File: src/rtl/ps2_host_tx.sv
// PS/2 host-to-device transmitter: inhibits the bus, issues request-to-send,
// shifts one command byte out on device-generated clocks and checks the ack.
`timescale 1ns/1ps
module ps2_host_tx #(
  parameter int INHIBIT_CYCLES = 2500,
  parameter int START_HOLD     = 25,
  parameter int TIMEOUT_CYCLES = 375000
) (
  input  logic       vga_clk,
  input  logic       reset,
  input  logic [7:0] tx_data,
  input  logic       tx_valid,
  output logic       tx_ready,
  output logic       tx_done,
  output logic       tx_err,
  input  logic       ps2_clk_in,
  input  logic       ps2_data_in,
  output logic       ps2_clk_oe,
  output logic       ps2_data_oe
);

  localparam int HOLD_MAX = (INHIBIT_CYCLES > START_HOLD) ? INHIBIT_CYCLES : START_HOLD;
  localparam int CW       = $clog2(HOLD_MAX + 1);
  localparam int WW       = $clog2(TIMEOUT_CYCLES + 1);

  typedef enum logic [2:0] {
    S_IDLE,
    S_INHIBIT,
    S_START,
    S_SEND,
    S_ACK,
    S_WAIT_IDLE
  } state_t;

  state_t          state;
  logic [2:0]      clk_sync;   // [0] first stage, [1] current, [2] previous
  logic [1:0]      data_sync;
  logic [CW-1:0]   cnt;
  logic [WW-1:0]   wdog;
  logic [3:0]      idx;
  logic [8:0]      frame;      // {parity, data}

  logic clk_fall;
  logic clk_s;
  logic data_s;
  logic wd_active;
  logic wd_expired;

  assign clk_s      = clk_sync[1];
  assign data_s     = data_sync[1];
  assign clk_fall   = (clk_sync[2:1] == 2'b10);
  assign wd_active  = (state == S_SEND) || (state == S_ACK) || (state == S_WAIT_IDLE);
  assign wd_expired = (wdog == WW'(TIMEOUT_CYCLES - 1));

  // Reset to the idle (high) bus level so leaving reset never fakes a falling edge.
  always_ff @(posedge vga_clk) begin
    if (reset) begin
      clk_sync  <= 3'b111;
      data_sync <= 2'b11;
    end else begin
      clk_sync  <= {clk_sync[1:0], ps2_clk_in};
      data_sync <= {data_sync[0], ps2_data_in};
    end
  end

  // NOTE: every register here uses <= so all branches see pre-edge values of
  // state/idx/wdog; a blocking write would leak into later reads in this block.
  always_ff @(posedge vga_clk) begin
    if (reset) begin
      state       <= S_IDLE;
      tx_ready    <= 1'b1;
      tx_done     <= 1'b0;
      tx_err      <= 1'b0;
      ps2_clk_oe  <= 1'b0;
      ps2_data_oe <= 1'b0;
      cnt         <= '0;
      wdog        <= '0;
      idx         <= '0;
      frame       <= '0;
    end else begin
      tx_done <= 1'b0;
      tx_err  <= 1'b0;

      // Expiry wins over any same-cycle ack edge.
      if (wd_active && wd_expired) begin
        state       <= S_IDLE;
        tx_ready    <= 1'b1;
        tx_err      <= 1'b1;
        ps2_clk_oe  <= 1'b0;
        ps2_data_oe <= 1'b0;
      end else begin
        if (wd_active) wdog <= wdog + 1'b1;

        case (state)
          S_IDLE: begin
            if (tx_valid) begin
              frame      <= {~^tx_data, tx_data};
              tx_ready   <= 1'b0;
              ps2_clk_oe <= 1'b1;
              cnt        <= '0;
              state      <= S_INHIBIT;
            end
          end

          S_INHIBIT: begin
            if (cnt == CW'(INHIBIT_CYCLES - 1)) begin
              cnt         <= '0;
              ps2_data_oe <= 1'b1;
              state       <= S_START;
            end else begin
              cnt <= cnt + 1'b1;
            end
          end

          S_START: begin
            if (cnt == CW'(START_HOLD - 1)) begin
              ps2_clk_oe <= 1'b0;
              idx        <= '0;
              wdog       <= '0;
              state      <= S_SEND;
            end else begin
              cnt <= cnt + 1'b1;
            end
          end

          S_SEND: begin
            if (clk_fall) begin
              idx <= idx + 1'b1;
              if (idx == 4'd9) begin
                ps2_data_oe <= 1'b0;
                state       <= S_ACK;
              end else begin
                ps2_data_oe <= ~frame[idx];
              end
            end
          end

          S_ACK: begin
            if (clk_fall) begin
              if (!data_s) tx_done <= 1'b1;
              else         tx_err  <= 1'b1;
              state <= S_WAIT_IDLE;
            end
          end

          S_WAIT_IDLE: begin
            if (clk_s && data_s) begin
              tx_ready <= 1'b1;
              state    <= S_IDLE;
            end
          end

          default: begin
            tx_ready    <= 1'b1;
            ps2_clk_oe  <= 1'b0;
            ps2_data_oe <= 1'b0;
            state       <= S_IDLE;
          end
        endcase
      end
    end
  end

endmodule

File: config.mk
export PLATFORM = asap7
export DESIGN_NAME = ps2_host_tx
export DESIGN_NICKNAME = d
export VERILOG_FILES = /design/src/rtl/ps2_host_tx.sv
export SDC_FILE = /design/constraint.sdc
export NUM_CORES = 1
export LEC_CHECK = 0
export ABC_AREA = 1
export BUFFER_PORTS_ARGS = -buffer_cell BUFx3_ASAP7_75t_R
export CAP_MARGIN = 20
export CORE_MARGIN = 1
export CORE_UTILIZATION = 56
export CORNER = BC
export DETAILED_ROUTE_END_ITERATION = 7
export PLACE_DENSITY = 0.85
export REMOVE_ABC_BUFFERS = 1
export SLEW_MARGIN = 20
export SYNTH_ARGS = -nofsm -noshare
export SYNTH_HDL_FRONTEND = slang
export SYNTH_SLANG_ARGS = --single-unit
File: constraint.sdc
# times in ps, capacitances in fF
create_clock -name vga_clk -period 200 [get_ports vga_clk]
set_clock_uncertainty 5 [all_clocks]
set_input_delay 10 -clock vga_clk [delete_from_list [all_inputs] [get_ports vga_clk]]
set_output_delay 10 -clock vga_clk [all_outputs]
set_load 2 [all_outputs]
File: asap7_excerpts/config.mk
# From asap7/config.mk (excerpt)
# The design's config.mk overrides what is set with ?=.
export DONT_USE_CELLS          = *x1p*_ASAP7* *xp*_ASAP7*
export DONT_USE_CELLS          += SDF* ICG*
export IO_PLACER_H             ?= M4
export IO_PLACER_V             ?= M5
export MIN_ROUTING_LAYER       ?= M2
export MIN_CLK_ROUTING_LAYER   ?= M4
export MAX_ROUTING_LAYER       ?= M7
File: asap7_excerpts/tech.lef
# From asap7/lef/asap7_tech_1x_201209.lef (excerpt)
LAYER M2
  TYPE ROUTING ;
  DIRECTION HORIZONTAL ;
  WIDTH 0.018 ;
  PITCH 0.045 0.036 ;
END M2
LAYER M3
  TYPE ROUTING ;
  DIRECTION VERTICAL ;
  PITCH 0.036 ;
  WIDTH 0.018 ;
END M3
LAYER M4
  TYPE ROUTING ;
  DIRECTION HORIZONTAL ;
  PITCH 0.048 ;
  WIDTH 0.024 ;
END M4
LAYER M5
  TYPE ROUTING ;
  DIRECTION VERTICAL ;
  PITCH 0.048 ;
  WIDTH 0.024 ;
END M5
LAYER M6
  TYPE ROUTING ;
  DIRECTION HORIZONTAL ;
  PITCH 0.064 ;
  WIDTH 0.032 ;
END M6
LAYER M7
  TYPE ROUTING ;
  DIRECTION VERTICAL ;
  PITCH 0.064 ;
  WIDTH 0.032 ;
  TYPE ROUTING ;
  DIRECTION VERTICAL ;
END M7
# From asap7/lef/asap7sc7p5t_28_R_1x_220121a.lef (excerpt)
SITE asap7sc7p5t
  CLASS CORE ;
  SIZE 0.054 BY 0.270 ;
END asap7sc7p5t
File: asap7_excerpts/setRC.tcl
# From asap7/setRC.tcl (excerpt)
# Resistance in kohm and capacitance in fF, per um of wire. Final timing uses extracted values instead.
set_layer_rc -layer M2 -resistance 4.62311E-02 -capacitance 1.84542E-01
set_layer_rc -layer M3 -resistance 3.63251E-02 -capacitance 1.53955E-01
set_layer_rc -layer M4 -resistance 2.03083E-02 -capacitance 1.89434E-01
set_layer_rc -layer M5 -resistance 1.93005E-02 -capacitance 1.71593E-01
set_layer_rc -layer M6 -resistance 1.18619E-02 -capacitance 1.76146E-01
set_layer_rc -layer M7 -resistance 1.25311E-02 -capacitance 1.47030E-01
set_wire_rc -signal -resistance 3.23151E-02 -capacitance 1.73323E-01
set_wire_rc -clock -resistance 5.13971E-02 -capacitance 1.44549E-01
File: asap7_excerpts/cells.lib
/* An excerpt, not the whole library; the values are those that the flow read. It holds, for a
   selection of cell families, the type with the most instances after synthesis (run 1). It also
   covers part of the worst setup path after layout (run 1). Some of that path's arcs have their
   delay table, with only the index points near the path's slews and loads. Units and nominal
   conditions, the same in each file, are given once. Other cells, attributes and tables are
   omitted. */
/* asap7/lib/NLDM/asap7sc7p5t_AO_RVT_FF_nldm_211120.lib.gz */
library (asap7sc7p5t_AO_RVT_FF_nldm_211120) {
  delay_model : table_lookup;
  capacitive_load_unit (1,ff);
  leakage_power_unit : "1pW";
  time_unit : "1ps";
  voltage_unit : "1V";
  input_threshold_pct_fall : 50;
  input_threshold_pct_rise : 50;
  nom_temperature : 0;
  nom_voltage : 0.77;
  output_threshold_pct_fall : 50;
  output_threshold_pct_rise : 50;
  slew_lower_threshold_pct_fall : 10;
  slew_lower_threshold_pct_rise : 10;
  slew_upper_threshold_pct_fall : 90;
  slew_upper_threshold_pct_rise : 90;
  operating_conditions (PVT_0P77V_0C) {
    process : 1;
    temperature : 0;
    voltage : 0.77;
  }
  lu_table_template (delay_template_7x7_x1) {
    variable_1 : input_net_transition;
    variable_2 : total_output_net_capacitance;
  }
  cell (AOI21x1_ASAP7_75t_R) {
    area : 0.11664;
    pin (Y) {
      direction : output;
      function : "(!A1 * !B) + (!A2 * !B)";
      timing () {
        related_pin : "A1";
        timing_sense : negative_unate;
        timing_type : combinational;
        cell_rise (delay_template_7x7_x1) {
          index_1 ("5, 10");
          index_2 ("0.36, 0.72");
          values ( \
            "5.96814, 7.00437", \
            "6.90835, 8.06032" \
          );
        }
      }
    }
    pin (A1) {
      direction : input;
      capacitance : 1.23979;
    }
    pin (A2) {
      direction : input;
      capacitance : 1.08977;
    }
    pin (B) {
      direction : input;
      capacitance : 1.24162;
    }
  }
}
/* asap7/lib/NLDM/asap7sc7p5t_INVBUF_RVT_FF_nldm_220122.lib.gz */
library (asap7sc7p5t_INVBUF_RVT_FF_nldm_211120) {
  lu_table_template (delay_template_7x7_x1) {
    variable_1 : input_net_transition;
    variable_2 : total_output_net_capacitance;
  }
  cell (BUFx3_ASAP7_75t_R) {
    area : 0.08748;
    pin (Y) {
      direction : output;
      function : "A";
      timing () {
        related_pin : "A";
        timing_sense : positive_unate;
        timing_type : combinational;
        cell_rise (delay_template_7x7_x1) {
          index_1 ("20, 40, 80");
          index_2 ("1.44, 2.88");
          values ( \
            "15.8255, 17.495", \
            "19.397, 21.1285", \
            "24.01, 25.8579" \
          );
        }
      }
    }
    pin (A) {
      direction : input;
      capacitance : 0.693513;
    }
  }
  cell (INVx1_ASAP7_75t_R) {
    area : 0.04374;
    leakage_power () {
      value : 32.6162;
    }
    pin (Y) {
      direction : output;
      function : "!A";
    }
    pin (A) {
      direction : input;
      capacitance : 0.683716;
    }
  }
}
/* asap7/lib/NLDM/asap7sc7p5t_SIMPLE_RVT_FF_nldm_211120.lib.gz */
library (asap7sc7p5t_SIMPLE_RVT_FF_nldm_250407) {
  lu_table_template (delay_template_7x7) {
    variable_1 : input_net_transition;
    variable_2 : total_output_net_capacitance;
  }
  cell (AND2x2_ASAP7_75t_R) {
    area : 0.08748;
    pin (Y) {
      direction : output;
      function : "(A * B)";
      timing () {
        related_pin : "A";
        timing_sense : positive_unate;
        timing_type : combinational;
        cell_fall (delay_template_7x7) {
          index_1 ("20, 40");
          index_2 ("1.44, 2.88");
          values ( \
            "19.8157, 22.0731", \
            "25.0816, 27.4386" \
          );
        }
      }
    }
    pin (A) {
      direction : input;
      capacitance : 0.565527;
    }
    pin (B) {
      direction : input;
      capacitance : 0.577011;
    }
  }
  cell (NAND2x1_ASAP7_75t_R) {
    area : 0.08748;
    cell_leakage_power : 73.0228;
    leakage_power () {
      value : 73.0228;
    }
    pin (Y) {
      direction : output;
      function : "(!A) + (!B)";
    }
    pin (A) {
      direction : input;
      capacitance : 1.07898;
    }
    pin (B) {
      direction : input;
      capacitance : 1.08055;
    }
  }
  cell (NAND2x2_ASAP7_75t_R) {
    area : 0.1458;
    pin (Y) {
      direction : output;
      function : "(!A) + (!B)";
      timing () {
        related_pin : "A";
        timing_sense : negative_unate;
        timing_type : combinational;
        cell_rise (delay_template_7x7) {
          index_1 ("5, 10, 20");
          index_2 ("5.76, 11.52, 23.04");
          values ( \
            "13.6363, 21.3366, 36.6264", \
            "15.3199, 23.0438, 38.3531", \
            "18.7669, 26.515, 41.8539" \
          );
        }
      }
    }
    pin (A) {
      direction : input;
      capacitance : 2.09909;
    }
    pin (B) {
      direction : input;
      capacitance : 2.22176;
    }
  }
  cell (NOR2x1_ASAP7_75t_R) {
    area : 0.08748;
    pin (Y) {
      direction : output;
      function : "(!A * !B)";
      timing () {
        related_pin : "A";
        timing_sense : negative_unate;
        timing_type : combinational;
        cell_fall (delay_template_7x7) {
          index_1 ("5, 10, 20");
          index_2 ("2.88, 5.76");
          values ( \
            "12.1944, 18.948", \
            "13.7406, 20.5226", \
            "16.8839, 23.7075" \
          );
        }
      }
    }
    pin (A) {
      direction : input;
      capacitance : 1.08944;
    }
    pin (B) {
      direction : input;
      capacitance : 1.10419;
    }
  }
}
/* asap7/lib/NLDM/asap7sc7p5t_SEQ_RVT_FF_nldm_220123.lib */
library (asap7sc7p5t_SEQ_RVT_FF_nldm_220123) {
  lu_table_template (delay_template_7x7) {
    variable_1 : input_net_transition;
    variable_2 : total_output_net_capacitance;
  }
  cell (DFFHQNx1_ASAP7_75t_R) {
    area : 0.2916;
    leakage_power () {
      value : 150.698;
    }
    pin (QN) {
      direction : output;
      function : "IQN";
      timing () {
        related_pin : "CLK";
        timing_sense : non_unate;
        timing_type : rising_edge;
        cell_rise (delay_template_7x7) {
          index_1 ("20, 40");
          index_2 ("1.44, 2.88");
          values ( \
            "41.225, 46.6707", \
            "44.9369, 50.3807" \
          );
        }
      }
    }
    pin (CLK) {
      direction : input;
      capacitance : 0.52201;
    }
    pin (D) {
      direction : input;
      capacitance : 0.62135;
    }
    ff (IQN,IQNN) {
      clocked_on : "CLK";
      next_state : "!D";
    }
  }
}
After elaboration in Yosys (flattened, before gate mapping)
Index checks and enable logic that the tools add are counted.
{"block": "totals", "reg_bits": 57, "in_bits": 13, "out_inout_bits": 5, "word_cells": 96}
{"block": "op_classes", "addsub": 3, "n_lt_le_gt_ge": 1, "n_eq_ne": 18, "mux": 35, "n_bitwise": 7, "n_reduce_logical": 20}
{"operator": "$mux W19", "n": 3}
{"operator": "$mux W12", "n": 3}
{"operator": "$pmux W12 S3", "n": 1}
{"operator": "$mux W3", "n": 7}
{"operator": "$add A19 B1 Y19 const B", "n": 1}
{"operator": "$eq A19 B19 Y1 const B", "n": 1}
{"operator": "$pmux W3 S6", "n": 1}
{"operator": "$reduce_or A4 Y1", "n": 4}
{"operator": "$mux W1", "n": 13}
{"operator": "$add A12 B1 Y12 const B", "n": 1}
{"operator": "$eq A12 B12 Y1 const B", "n": 1}
{"operator": "$eq A12 B5 Y1 const B", "n": 1}
{"operator": "$ne A2 B2 Y1 const B", "n": 6}
{"operator": "$reduce_and A3 Y1", "n": 4}
{"operator": "$pmux W1 S3", "n": 3}
{"operator": "$mux W4", "n": 2}
{"operator": "$pmux W4 S2", "n": 1}
{"operator": "$reduce_and A4 Y1", "n": 2}
{"operator": "$reduce_xnor A8 Y1", "n": 1}
{"operator": "$not A1 Y1", "n": 7}
{"operator": "$reduce_and A7 Y1", "n": 1}
{"operator": "$eq A3 B2 Y1 const B", "n": 2}
{"operator": "$eq A3 B3 Y1 const B", "n": 2}
{"operator": "$lt A4 B5 Y1 const B", "n": 1}
{"operator": "other kinds (12)", "n": 15}

Logic depth before layout (Yosys ltp)
Gate-level depths: netlist (run 1).
{"block": "logic_depth", "ltp_word": 6, "mapped_depth": 10, "mapped_depth_nobuf": 10}

Worst setup path before layout (run 1)
Ideal clock, no wire load.
{"block": "synth_path", "kind": "register -> register", "from": "register state[2]", "to": "register wdog[0]", "arrival_ps": 191.7, "required_time_ps": 179.7, "path_slack_ps": -12.0, "stages_incl_launch_ff": 9, "cell_sequence": "DFFHQNx1 INVx5 NOR2x2 NAND2x2 AOI21x1 NAND3x2 NAND2x2 AND2x2 NOR2x2"}
{"block": "synth_between", "elab_chain_len": 6, "elab_cells_between_ends": 10, "cone_classes": "4 x eq/ne; 3 x mux; 3 x reduce/logical"}
{"element": "start, declared", "line_no": "35", "rtl": "state_t state;"}
{"element": "start signal, assigned", "line_no": "70", "rtl": "state <= S_IDLE;"}
{"element": "start signal, assigned", "line_no": "86", "rtl": "state <= S_IDLE;"}
{"element": "start signal, assigned", "line_no": "101", "rtl": "state <= S_INHIBIT;"}
{"element": "$eq A3 B2 Y1 or $eq A3 B3 Y1 (tied branches)", "line_no": "52", "rtl": "assign wd_active = (state == S_SEND) || (state == S_ACK) || (state == S_WAIT_IDLE);"}
{"element": "$logic_or A1 B1 Y1 (2 in a row)", "line_no": "52"}
{"element": "$mux W19", "line_no": "92", "rtl": "if (wd_active) wdog <= wdog + 1'b1;"}
{"element": "$mux W19", "line_no": "116", "rtl": "if (cnt == CW'(START_HOLD - 1)) begin"}
{"element": "$mux W19", "line_no": "94", "rtl": "case (state)"}
{"element": "end signal, assigned", "line_no": "92"}
{"element": "end, declared", "line_no": "39", "rtl": "logic [WW-1:0] wdog;"}
Parallel ways exist; a longest one is shown, timed or not.
A chain may end at the register's enable or synchronous reset.

Final worst setup path (run 1)
{"block": "layout_path", "from": "register cnt[0]", "to": "register cnt[5]"}
{"block": "layout_between", "elab_chain_len": 3, "elab_cells_between_ends": 8, "cone_classes": "1 x add/sub; 3 x eq/ne; 3 x mux; 1 x reduce/logical"}
{"element": "start, declared", "line_no": "38", "rtl": "logic [CW-1:0] cnt;"}
{"element": "start signal, assigned", "line_no": "111", "rtl": "cnt <= cnt + 1'b1;"}
{"element": "start signal, assigned", "line_no": "122", "rtl": "cnt <= cnt + 1'b1;"}
{"element": "$add A12 B1 Y12 (tied with other cells)", "line_no": "111, 122"}
{"element": "$mux W12 (tied with other cells)", "line_no": "116"}
{"element": "$pmux W12 S3 or $reduce_and A4 Y1 (tied branches)"}
Parallel ways exist; a longest one is shown, timed or not. The select of a mux whose other input is x is not followed.

Use of the excerpt's cells after synthesis (run 1)
{"lib_cell": "NAND2x1", "n": 65, "total_area_um2": 5.686}
{"lib_cell": "INVx1", "n": 61, "total_area_um2": 2.668}
{"lib_cell": "DFFHQNx1", "n": 57, "total_area_um2": 16.621}
{"lib_cell": "NOR2x1", "n": 57, "total_area_um2": 4.986}
{"lib_cell": "AOI21x1", "n": 37, "total_area_um2": 4.316}
{"lib_cell": "AND2x2", "n": 17, "total_area_um2": 1.487}
{"lib_cell": "NAND2x2", "n": 6, "total_area_um2": 0.875}
{"lib_cell": "BUFx3", "n": 1, "total_area_um2": 0.087}
{"lib_cell": "other types (25)", "n": 162, "total_area_um2": 20.150}
{"lib_cell": "all cells", "n": 463, "total_area_um2": 56.877}

Cell delays on the worst setup path of the routed design (run 1)
Loads are pin plus wire capacitance. Wire resistance can move a delay away from a plain table lookup.
{"block": "layout_path_start", "kind": "register -> register", "launch_clk_at_ps": 45.1}
{"lib_cell": "DFFHQNx1", "pins": "CLK -> QN", "edges": "rise -> rise", "wire_delay_in_ps": 0.0, "in_slew_ps": 23.2, "fanout": 3, "load_fF": 2.31, "arc_delay_ps": 45.0, "out_arrival_ps": 90.1}
{"lib_cell": "BUFx3", "pins": "A -> Y", "edges": "rise -> rise", "wire_delay_in_ps": 0.2, "in_slew_ps": 22.8, "fanout": 1, "load_fF": 1.58, "arc_delay_ps": 16.4, "out_arrival_ps": 106.7}
{"lib_cell": "NOR2x1", "pins": "A -> Y", "edges": "rise -> fall", "wire_delay_in_ps": 0.3, "in_slew_ps": 7.1, "fanout": 3, "load_fF": 3.65, "arc_delay_ps": 14.3, "out_arrival_ps": 121.3}
{"lib_cell": "AND2x2", "pins": "A -> Y", "edges": "fall -> fall", "wire_delay_in_ps": 0.9, "in_slew_ps": 23.3, "fanout": 1, "load_fF": 1.47, "arc_delay_ps": 20.7, "out_arrival_ps": 142.8}
{"lib_cell": "NAND3x1", "pins": "A -> Y", "edges": "fall -> rise", "wire_delay_in_ps": 0.1, "in_slew_ps": 7.6, "fanout": 2, "load_fF": 2.60, "arc_delay_ps": 13.2, "out_arrival_ps": 156.1}
{"lib_cell": "NAND2x1", "pins": "A -> Y", "edges": "rise -> fall", "wire_delay_in_ps": 0.3, "in_slew_ps": 25.5, "fanout": 2, "load_fF": 2.92, "arc_delay_ps": 13.6, "out_arrival_ps": 170.1}
{"lib_cell": "NAND2x2", "pins": "A -> Y", "edges": "fall -> rise", "wire_delay_in_ps": 0.3, "in_slew_ps": 18.2, "fanout": 7, "load_fF": 9.48, "arc_delay_ps": 22.7, "out_arrival_ps": 193.1}
{"lib_cell": "BUFx6f", "pins": "A -> Y", "edges": "rise -> rise", "wire_delay_in_ps": 1.3, "in_slew_ps": 35.8, "fanout": 3, "load_fF": 3.96, "arc_delay_ps": 18.4, "out_arrival_ps": 212.8}
{"lib_cell": "NAND2x1", "pins": "B -> Y", "edges": "rise -> fall", "wire_delay_in_ps": 1.0, "in_slew_ps": 9.0, "fanout": 1, "load_fF": 1.34, "arc_delay_ps": 7.5, "out_arrival_ps": 221.3}
{"lib_cell": "AOI21x1", "pins": "A1 -> Y", "edges": "fall -> rise", "wire_delay_in_ps": 0.1, "in_slew_ps": 9.5, "fanout": 1, "load_fF": 0.68, "arc_delay_ps": 7.8, "out_arrival_ps": 229.2}
{"block": "layout_capture", "arrival_ps": 229.3, "required_time_ps": 232.9, "path_slack_ps": 3.6}

==> results of run 1 <==
[power groups by stage]
stage | clock network (uW) | registers [uW] | logic, uW
2_1_floorplan | 0 | 570 | 481
4_1_cts | 361 | 548 | 671
3_3_place_gp | 0 | 565 | 642
3_5_place_dp | 0 | 566 | 651
6_report | 362 | 547 | 746
5_1_grt | 373 | 549 | 772
[cell usage in the layout (no fill, tap or decap), types with 2 or more instances in the layout]
cell type	instances
AND2x2	17
AND3x1	19
AND4x1	2
AO21x1	17
AOI211x1	4
AOI21x1	37
BUFx12	3
BUFx2	40
BUFx3	69
BUFx4f	3
BUFx6f	8
DFFHQNx1	54
DFFHQNx2	3
INVx1	61
INVx2	2
INVx3	2
INVx4	2
NAND2x1	65
NAND2x2	6
NAND3x1	21
NAND3x2	2
NOR2x1	56
NOR2x2	10
NOR3x1	11
OA211x2	4
OA21x2	13
OAI21x1	18
OR2x2	4
OR4x1	2
XOR2x2	15
[final cells by class]
cell class	count	share of cell area [%]
Inverter	68	4.72
Multi-Input combinational cell	327	51.9
Timing Repair inverter	1	0.0843
Sequential cell	57	24.1
Tap cell	74	3.12
Clock buffer	16	2.51
Timing Repair Buffer	107	13.6
[worst max path at each step]
| stage | end | slack (ps) | depth (start not counted) | from |
|---|---|---|---|---|
| floorplan | wdog[15]$_SDFFE_PP0N_ | -40 | 7 | state[0]$_SDFFE_PP0P_ |
| finish | cnt[5]$_SDFFE_PP0P_ | 4 | 9 | cnt[0]$_SDFFE_PP0P_ |
| detailed placement | cnt[11]$_SDFFE_PP0P_ | -2 | 8 | state[1]$_SDFFE_PP0P_ |
| CTS | idx[1]$_SDFFE_PP0P_ | -0.5 | 7 | state[1]$_SDFFE_PP0P_ |
| global placement | state[1]$_SDFFE_PP0P_ | 2 | 10 | state[2]$_SDFFE_PP0P_ |
| global route | cnt[8]$_SDFFE_PP0P_ | -3 | 9 | cnt[0]$_SDFFE_PP0P_ |
[repair_timing]
action	CTS	global route
gates cloned	0	1
endpoints found under the hold margin	26	3
hold buffers	26	3
setup buffers	2	9
gates resized for setup	2	8
endpoints found under the setup margin	9	31
pin swaps	0	6
[per-stage QoR]
step | TNS [ps] | hold slack [ps] | setup WS (ps)
after floorplan | -778 | -0.266 | -39.6
after global placement | 0 | 20.3 | 2.42
after detailed placement | -12.1 | 20.3 | -2.41
after CTS | -0.482 | 0.709 | -0.482
after global routing | -11.7 | 0.387 | -2.60
final | 0 | 1.24 | 3.63
[kinds of logic after synthesis]
group,synth area share [%]
DFF,29.2
AOI/OAI and AO/OA,18.4
and+or+nand+nor,40.3
buffers and inverters,7.82
xor gates and xnor gates,4.23
[routing by layer]
| layer | up-vias | part of all wire (%) | GRT usage, % |
|---|---|---|---|
| M7 | - | 0 | 0 |
| M6 | 0 | 0 | 0 |
| M5 | 0 | 2.1 | 2.18 |
| M4 | 28 | 7.0 | 2.38 |
| M3 | 165 | 52 | 19.3 |
| M2 | 2203 | 38 | 19.8 |
| M1 | 1692 | - | - |
[critical path: cells and delay by family, from the launching register on]
kind | cells | cell delay (ps)
compound gates | 1 | 8
buf+inv | 2 | 35
flops | 1 | 45
simple gates | 6 | 92
[sequential cells by signal, summed over array words and instances, names as in the netlist]
name / count
idx: 4
state: 3
wdog: 19
data_sync: 2
clk_sync: 3
cnt: 12
tx_ready: 1
tx_done: 1
tx_err: 1
ps2_data_oe: 1
ps2_clk_oe: 1
frame: 9
==> summary.txt, run 1 <==
Vias in the first global route - 3947
CTS Buf Count - 9
Internal - 1040 uW
CTS Sinks - 57
Synth top area cells - DFFHQNx1, NAND2x1, NOR2x1, AOI21x1, NAND3x1
First-pass GRT wire length - 1.74 mm
CP max-delay cell - DFFHQNx1
Ratio of cells with drive above 1 in the final layout - 36.1%
Placer congestion estimate - 0.551
Synthesis Warnings - 1
Final Hold Vio Count - 0
Ys flop type - DFFHQNx1
Antenna fix cells - 0
Worst Max-Slew Pin Slew - 83.1 ps
Fillers - 438
Area occupied by multi-input gates - 35.9 um2
Count of cell types in the netlist - 33
Post-synth design cell area - 56.9 um2
FMAX - 5090 MHz
#FFs+latches synth - 57
Die area - 146 um2
CP peak stage delay - 45 ps
Routed wl M3 - 563 um
Clock latency on the worst-skew pair - 46 ps
Worst hold path type - input pin to flop
WP data arrival - 229 ps
HPWL after DPL - 792 um
Fin crit share - 98.2%
Total GRT Usage - 9.00%
Hold Path Origin - reset
Sequential power share - 33.0%
CP Max Fanout - 7
Clk pwr share - 21.9%
Design Power - 1650 uW
DRT M2 WL - 412 um
Total of max-cap violations - 0
Routed length per placed instance - 1.65 um
Most frequent cells after synthesis - NAND2x1, INVx1, DFFHQNx1, NOR2x1, AOI21x1
Worst setup SP type - flop
Finish-stage setup viols - 0
H-tree depth - 3
Vias per cell - 6.29
Residual DRC count - 0
Largest net degree at the start of global routing - 16
Register-to-register setup slack - 4 ps
Hold path endpoint - cnt[1]$_SDFFE_PP0P_
Dpl cell area - 63.9 um2
Fin. max-slew vios - 0
Relative slew slack - 74.0%
Via count - 4088
Buffers on Ports - 17
Io pins - 18
Async S/R FF share, synth - 0%
Syn avg cell area - 0.123 um2
Initial Utilization - 56.7%
DR WL M4 - 75 um
Switch Pwr - 614 uW
ANT nets after route - 0
Comb pwr share - 45.1%
Outcome - completed
CP cell instances - BUFx3, NOR2x1, AND2x2, NAND3x1, NAND2x1, NAND2x2, BUFx6f, NAND2x1, AOI21x1
Post-Synthesis Cells - 463
Layout area overhead - 21.7%
Non-Filler Instances - 650
Most numerous cell in the Yosys netlist - NAND2x1
Yosys top cell by area - DFFHQNx1
Worst R2R Start - cnt[0]$_SDFFE_PP0P_
Final Util - 69.0%
Static leakage - 0.0461 uW
Grt total ovfl - 0
Die H - 12.1 um
Iter 0 DRT Violations - 73
CTS Buffer Depth - 2
Min Tclk post-route - 196 ps
Post-layout nets - 584
Most used cell, CP - NAND2x1
Unrepaired setup endpoints after global routing - yes
Hold path cells - 4
Worst R2R Path Depth - 9
FF/Latch Area - 16.7 um2
Root Buffer - BUFx2
WS Path Type - flop to flop
Pre-Repair DR Iteration Count - 4
Worst ir drop on vdd - 7.07 mV
CTS tree - built
Synth top area share - 29.2%
Sequential share of the synthesized area - 29.2%
Worst-path clk slew - 23 ps
CP Capture Type - flop
Final instance area - 69.2 um2
Sw frac - 37.1%
Rows - 37
Placed cell count - 593
Worst reg2reg endpoint - cnt[5]$_SDFFE_PP0P_
Pwr/cell area - 23900 mW/mm2
DRT Wirelength - 1.07 mm
Req. time, crit path - 233 ps
Die Wd - 12.1 um
Core area - 100 um2
Note: power is estimated with default switching activity, not from simulation.
==> inputs of run 2 (changes only) <==
--- a/config.mk
+++ b/config.mk
@@ -8,11 +8,11 @@
 export ABC_AREA = 1
 export BUFFER_PORTS_ARGS = -buffer_cell BUFx3_ASAP7_75t_R
 export CAP_MARGIN = 20
-export CORE_MARGIN = 1
-export CORE_UTILIZATION = 56
+export CORE_MARGIN = 1.2
+export CORE_UTILIZATION = 55
 export CORNER = BC
 export DETAILED_ROUTE_END_ITERATION = 7
-export PLACE_DENSITY = 0.85
+export PLACE_DENSITY = 0.84
 export REMOVE_ABC_BUFFERS = 1
 export SLEW_MARGIN = 20
 export SYNTH_ARGS = -nofsm -noshare
==> run 2 against run 1 <==
Total power rose by 0.87%. Hold slack improved by 2.1 ps. Combinational power rose by 0.9%. Critical path depth fell by 1. Sequential power barely moved. Die area rose by 8.3%. Setup slack got worse by 2.2 ps. Clock power rose by 2%. Sequential share of layout area barely moved. Core utilization fell by 0.34 points. Sequential cell count did not move. Critical path type unchanged. Critical endpoint is now wdog[9]$_SDFFE_PP0N_. Largest cell class unchanged.
==> summary.txt, run 2 (synthesis results as in run 1) <==
HPWL after DPL - 779 um
CP Max Fanout - 10
Ratio of cells with drive above 1 in the final layout - 36.1%
Core area - 101 um2
Internal - 1050 uW
Rows - 37
Die H - 12.6 um
Min Tclk post-route - 199 ps
Most frequent cells in the layout - BUFx3, NAND2x1, INVx1
Total of max-cap violations - 0
Worst-path clk slew - 23 ps
Pwr/cell area - 24100 mW/mm2
Relative slew slack - 74.6%
Vias in the first global route - 3952
CP max-delay cell - DFFHQNx2
M4 Track Usage GR - 1.87%
Setup TNS - 0 ps
Worst reg2reg endpoint - wdog[9]$_SDFFE_PP0N_
Grt total ovfl - 0
WS Path Type - flop to flop
Fin crit share - 99.3%
Pre-Repair DR Iteration Count - 4
Worst hold path type - input pin to flop
Finish-stage setup viols - 0
Unrepaired setup endpoints after global routing - yes
Vias per cell - 6.33
Worst Max-Slew Pin Slew - 81.2 ps
H-tree depth - 3
CTS Buf Count - 9
Most common library cell in the layout ignoring fill and taps - BUFx3
FF/Latch Area - 16.7 um2
Clk pwr share - 22.2%
CP peak stage delay - 48 ps
DR WL M4 - 60 um
Sequential power share - 32.7%
Req. time, crit path - 227 ps
CP Capture Type - flop
CP Buf/Inv Count - 2
DRT M2 WL - 409 um
Stages on worst setup path - 8
Busiest grt layer - M2
Sw frac - 37.0%
Iter 0 DRT Violations - 95
Clock latency on the worst-skew pair - 44 ps
Largest registers - wdog (19), cnt (12), frame (9)
Final Util - 68.6%
Worst R2R Path Depth - 8
Residual DRC count - 0
Routed length per placed instance - 1.64 um
DRT Wirelength - 1.06 mm
Die Wd - 12.6 um
Max reg flops - 19
Final Hold Vio Count - 0
CTS Sinks - 57
Static leakage - 0.0465 uW
First-pass GRT wire length - 1.75 mm
Outcome - completed
Antenna fix cells - 0
Die area - 158 um2
WP data arrival - 225 ps
Buffers on Ports - 17
Switch Pwr - 618 uW
Crit path capture - wdog[9]$_SDFFE_PP0N_
Layout area overhead - 21.7%
Comb pwr share - 45.1%
Post-layout nets - 580
FMAX - 5040 MHz
Register-to-register setup slack - 1 ps
Worst ir drop on vdd - 8.40 mV
Fin. max-slew vios - 0
Crit. Startpoint - state[1]$_SDFFE_PP0P_
CTS Buffer Depth - 2
Placer congestion estimate - 0.576
Total GRT Usage - 8.10%
Worst setup SP type - flop
Via count - 4081
Initial Utilization - 56.4%
Routed wl M3 - 563 um
Fillers - 470
Largest net degree at the start of global routing - 16
Io pins - 18
Crit path max-delay family - simple AND/OR/NAND/NOR gates
M2 usage - 18.1%
Root Buffer - BUFx2
CP cell instances - BUFx6f, NOR2x2, NAND2x2, NAND2x2, BUFx6f, AND3x1, NOR2x1, AOI211x1
ANT nets after route - 0
Grt M3 use - 17.1%
Top reg by flops - wdog
Worst R2R Start - state[1]$_SDFFE_PP0P_
Area occupied by multi-input gates - 36.3 um2
CTS tree - built
## run 2: cell count changes in the layout (fill, tap and decap cells not counted), moves of 2 or more
| cell | change |
|---|---|
| BUFx2 | -4 |
| INVx2 | +4 |
| INVx1 | -3 |
| AND2x2 | -2 |
| AND2x4 | +2 |
| BUFx4f | -2 |
## run 2: what timing repair did
| action | 4_1_cts | 5_1_grt |
|---|---|---|
| setup buffers | 3 | 7 |
| endpoints found under the hold margin | 21 | 0 |
| pin swaps | 0 | 11 |
| gates cloned | 0 | 2 |
| setup endpoints to repair | 24 | 30 |
| resized for setup | 3 | 12 |
| hold buffers | 26 | 0 |
## run 2: final cells by class
cell class                      instances  share of cell area (%)
Tap cell                               74                    3.12
Multi-Input combinational cell        328                    52.4
Clock buffer                           15                    2.57
Timing Repair inverter                  1                  0.0842
Inverter                               68                    4.76
Timing Repair Buffer                  102                    13.0
Sequential cell                        57                    24.1
## run 2: through the flow
step                hold WS, ps  instance area [um2]  setup WS (ps)  total power [uW]  instances
floorplan                -0.266                 55.7          -39.6              1050        452
global placement           20.3                 63.8          0.422              1220        592
detailed placement         20.5                 63.8          -3.85              1230        592
CTS                        2.41                 67.9           1.38              1610        636
global route              0.882                 69.2          -5.72              1720        645
finish                     3.31                 69.2           1.41              1670        645
## run 2: worst min path at each step
stage / start / to / slack [ps] / cells past startpoint
global placement: ps2_clk_in / clk_sync[0]$_SDFF_PP1_ / 20 / 2
detailed placement: ps2_clk_in / clk_sync[0]$_SDFF_PP1_ / 20 / 2
floorplan: reset / cnt[10]$_SDFFE_PP0P_ / -0.3 / 1
CTS: tx_data[6] / frame[6]$_SDFFE_PP0P_ / 2 / 4
global route: tx_data[6] / frame[6]$_SDFFE_PP0P_ / 0.9 / 4
finish: tx_data[6] / frame[6]$_SDFFE_PP0P_ / 3 / 4
## run 2: tightest hold or removal path, cell delays in order
cell,delay (ps)
BUFx2,11
BUFx3,12
BUFx2,12
OA211x2,21
## run 2: layer usage
layer,share of wire [%],vias to the layer above
M2,39,2216
M5,2.3,0
M4,5.7,20
M1,-,1683
M7,0,-
M3,53,162
M6,0,0
## run 2: power by group through the flow
stage	combinational [uW]	sequential, uW	clock, uW
2_1_floorplan	481	570	0
6_report	753	545	371
5_1_grt	785	548	387
3_5_place_dp	663	566	0
3_3_place_gp	655	565	0
4_1_cts	698	545	372
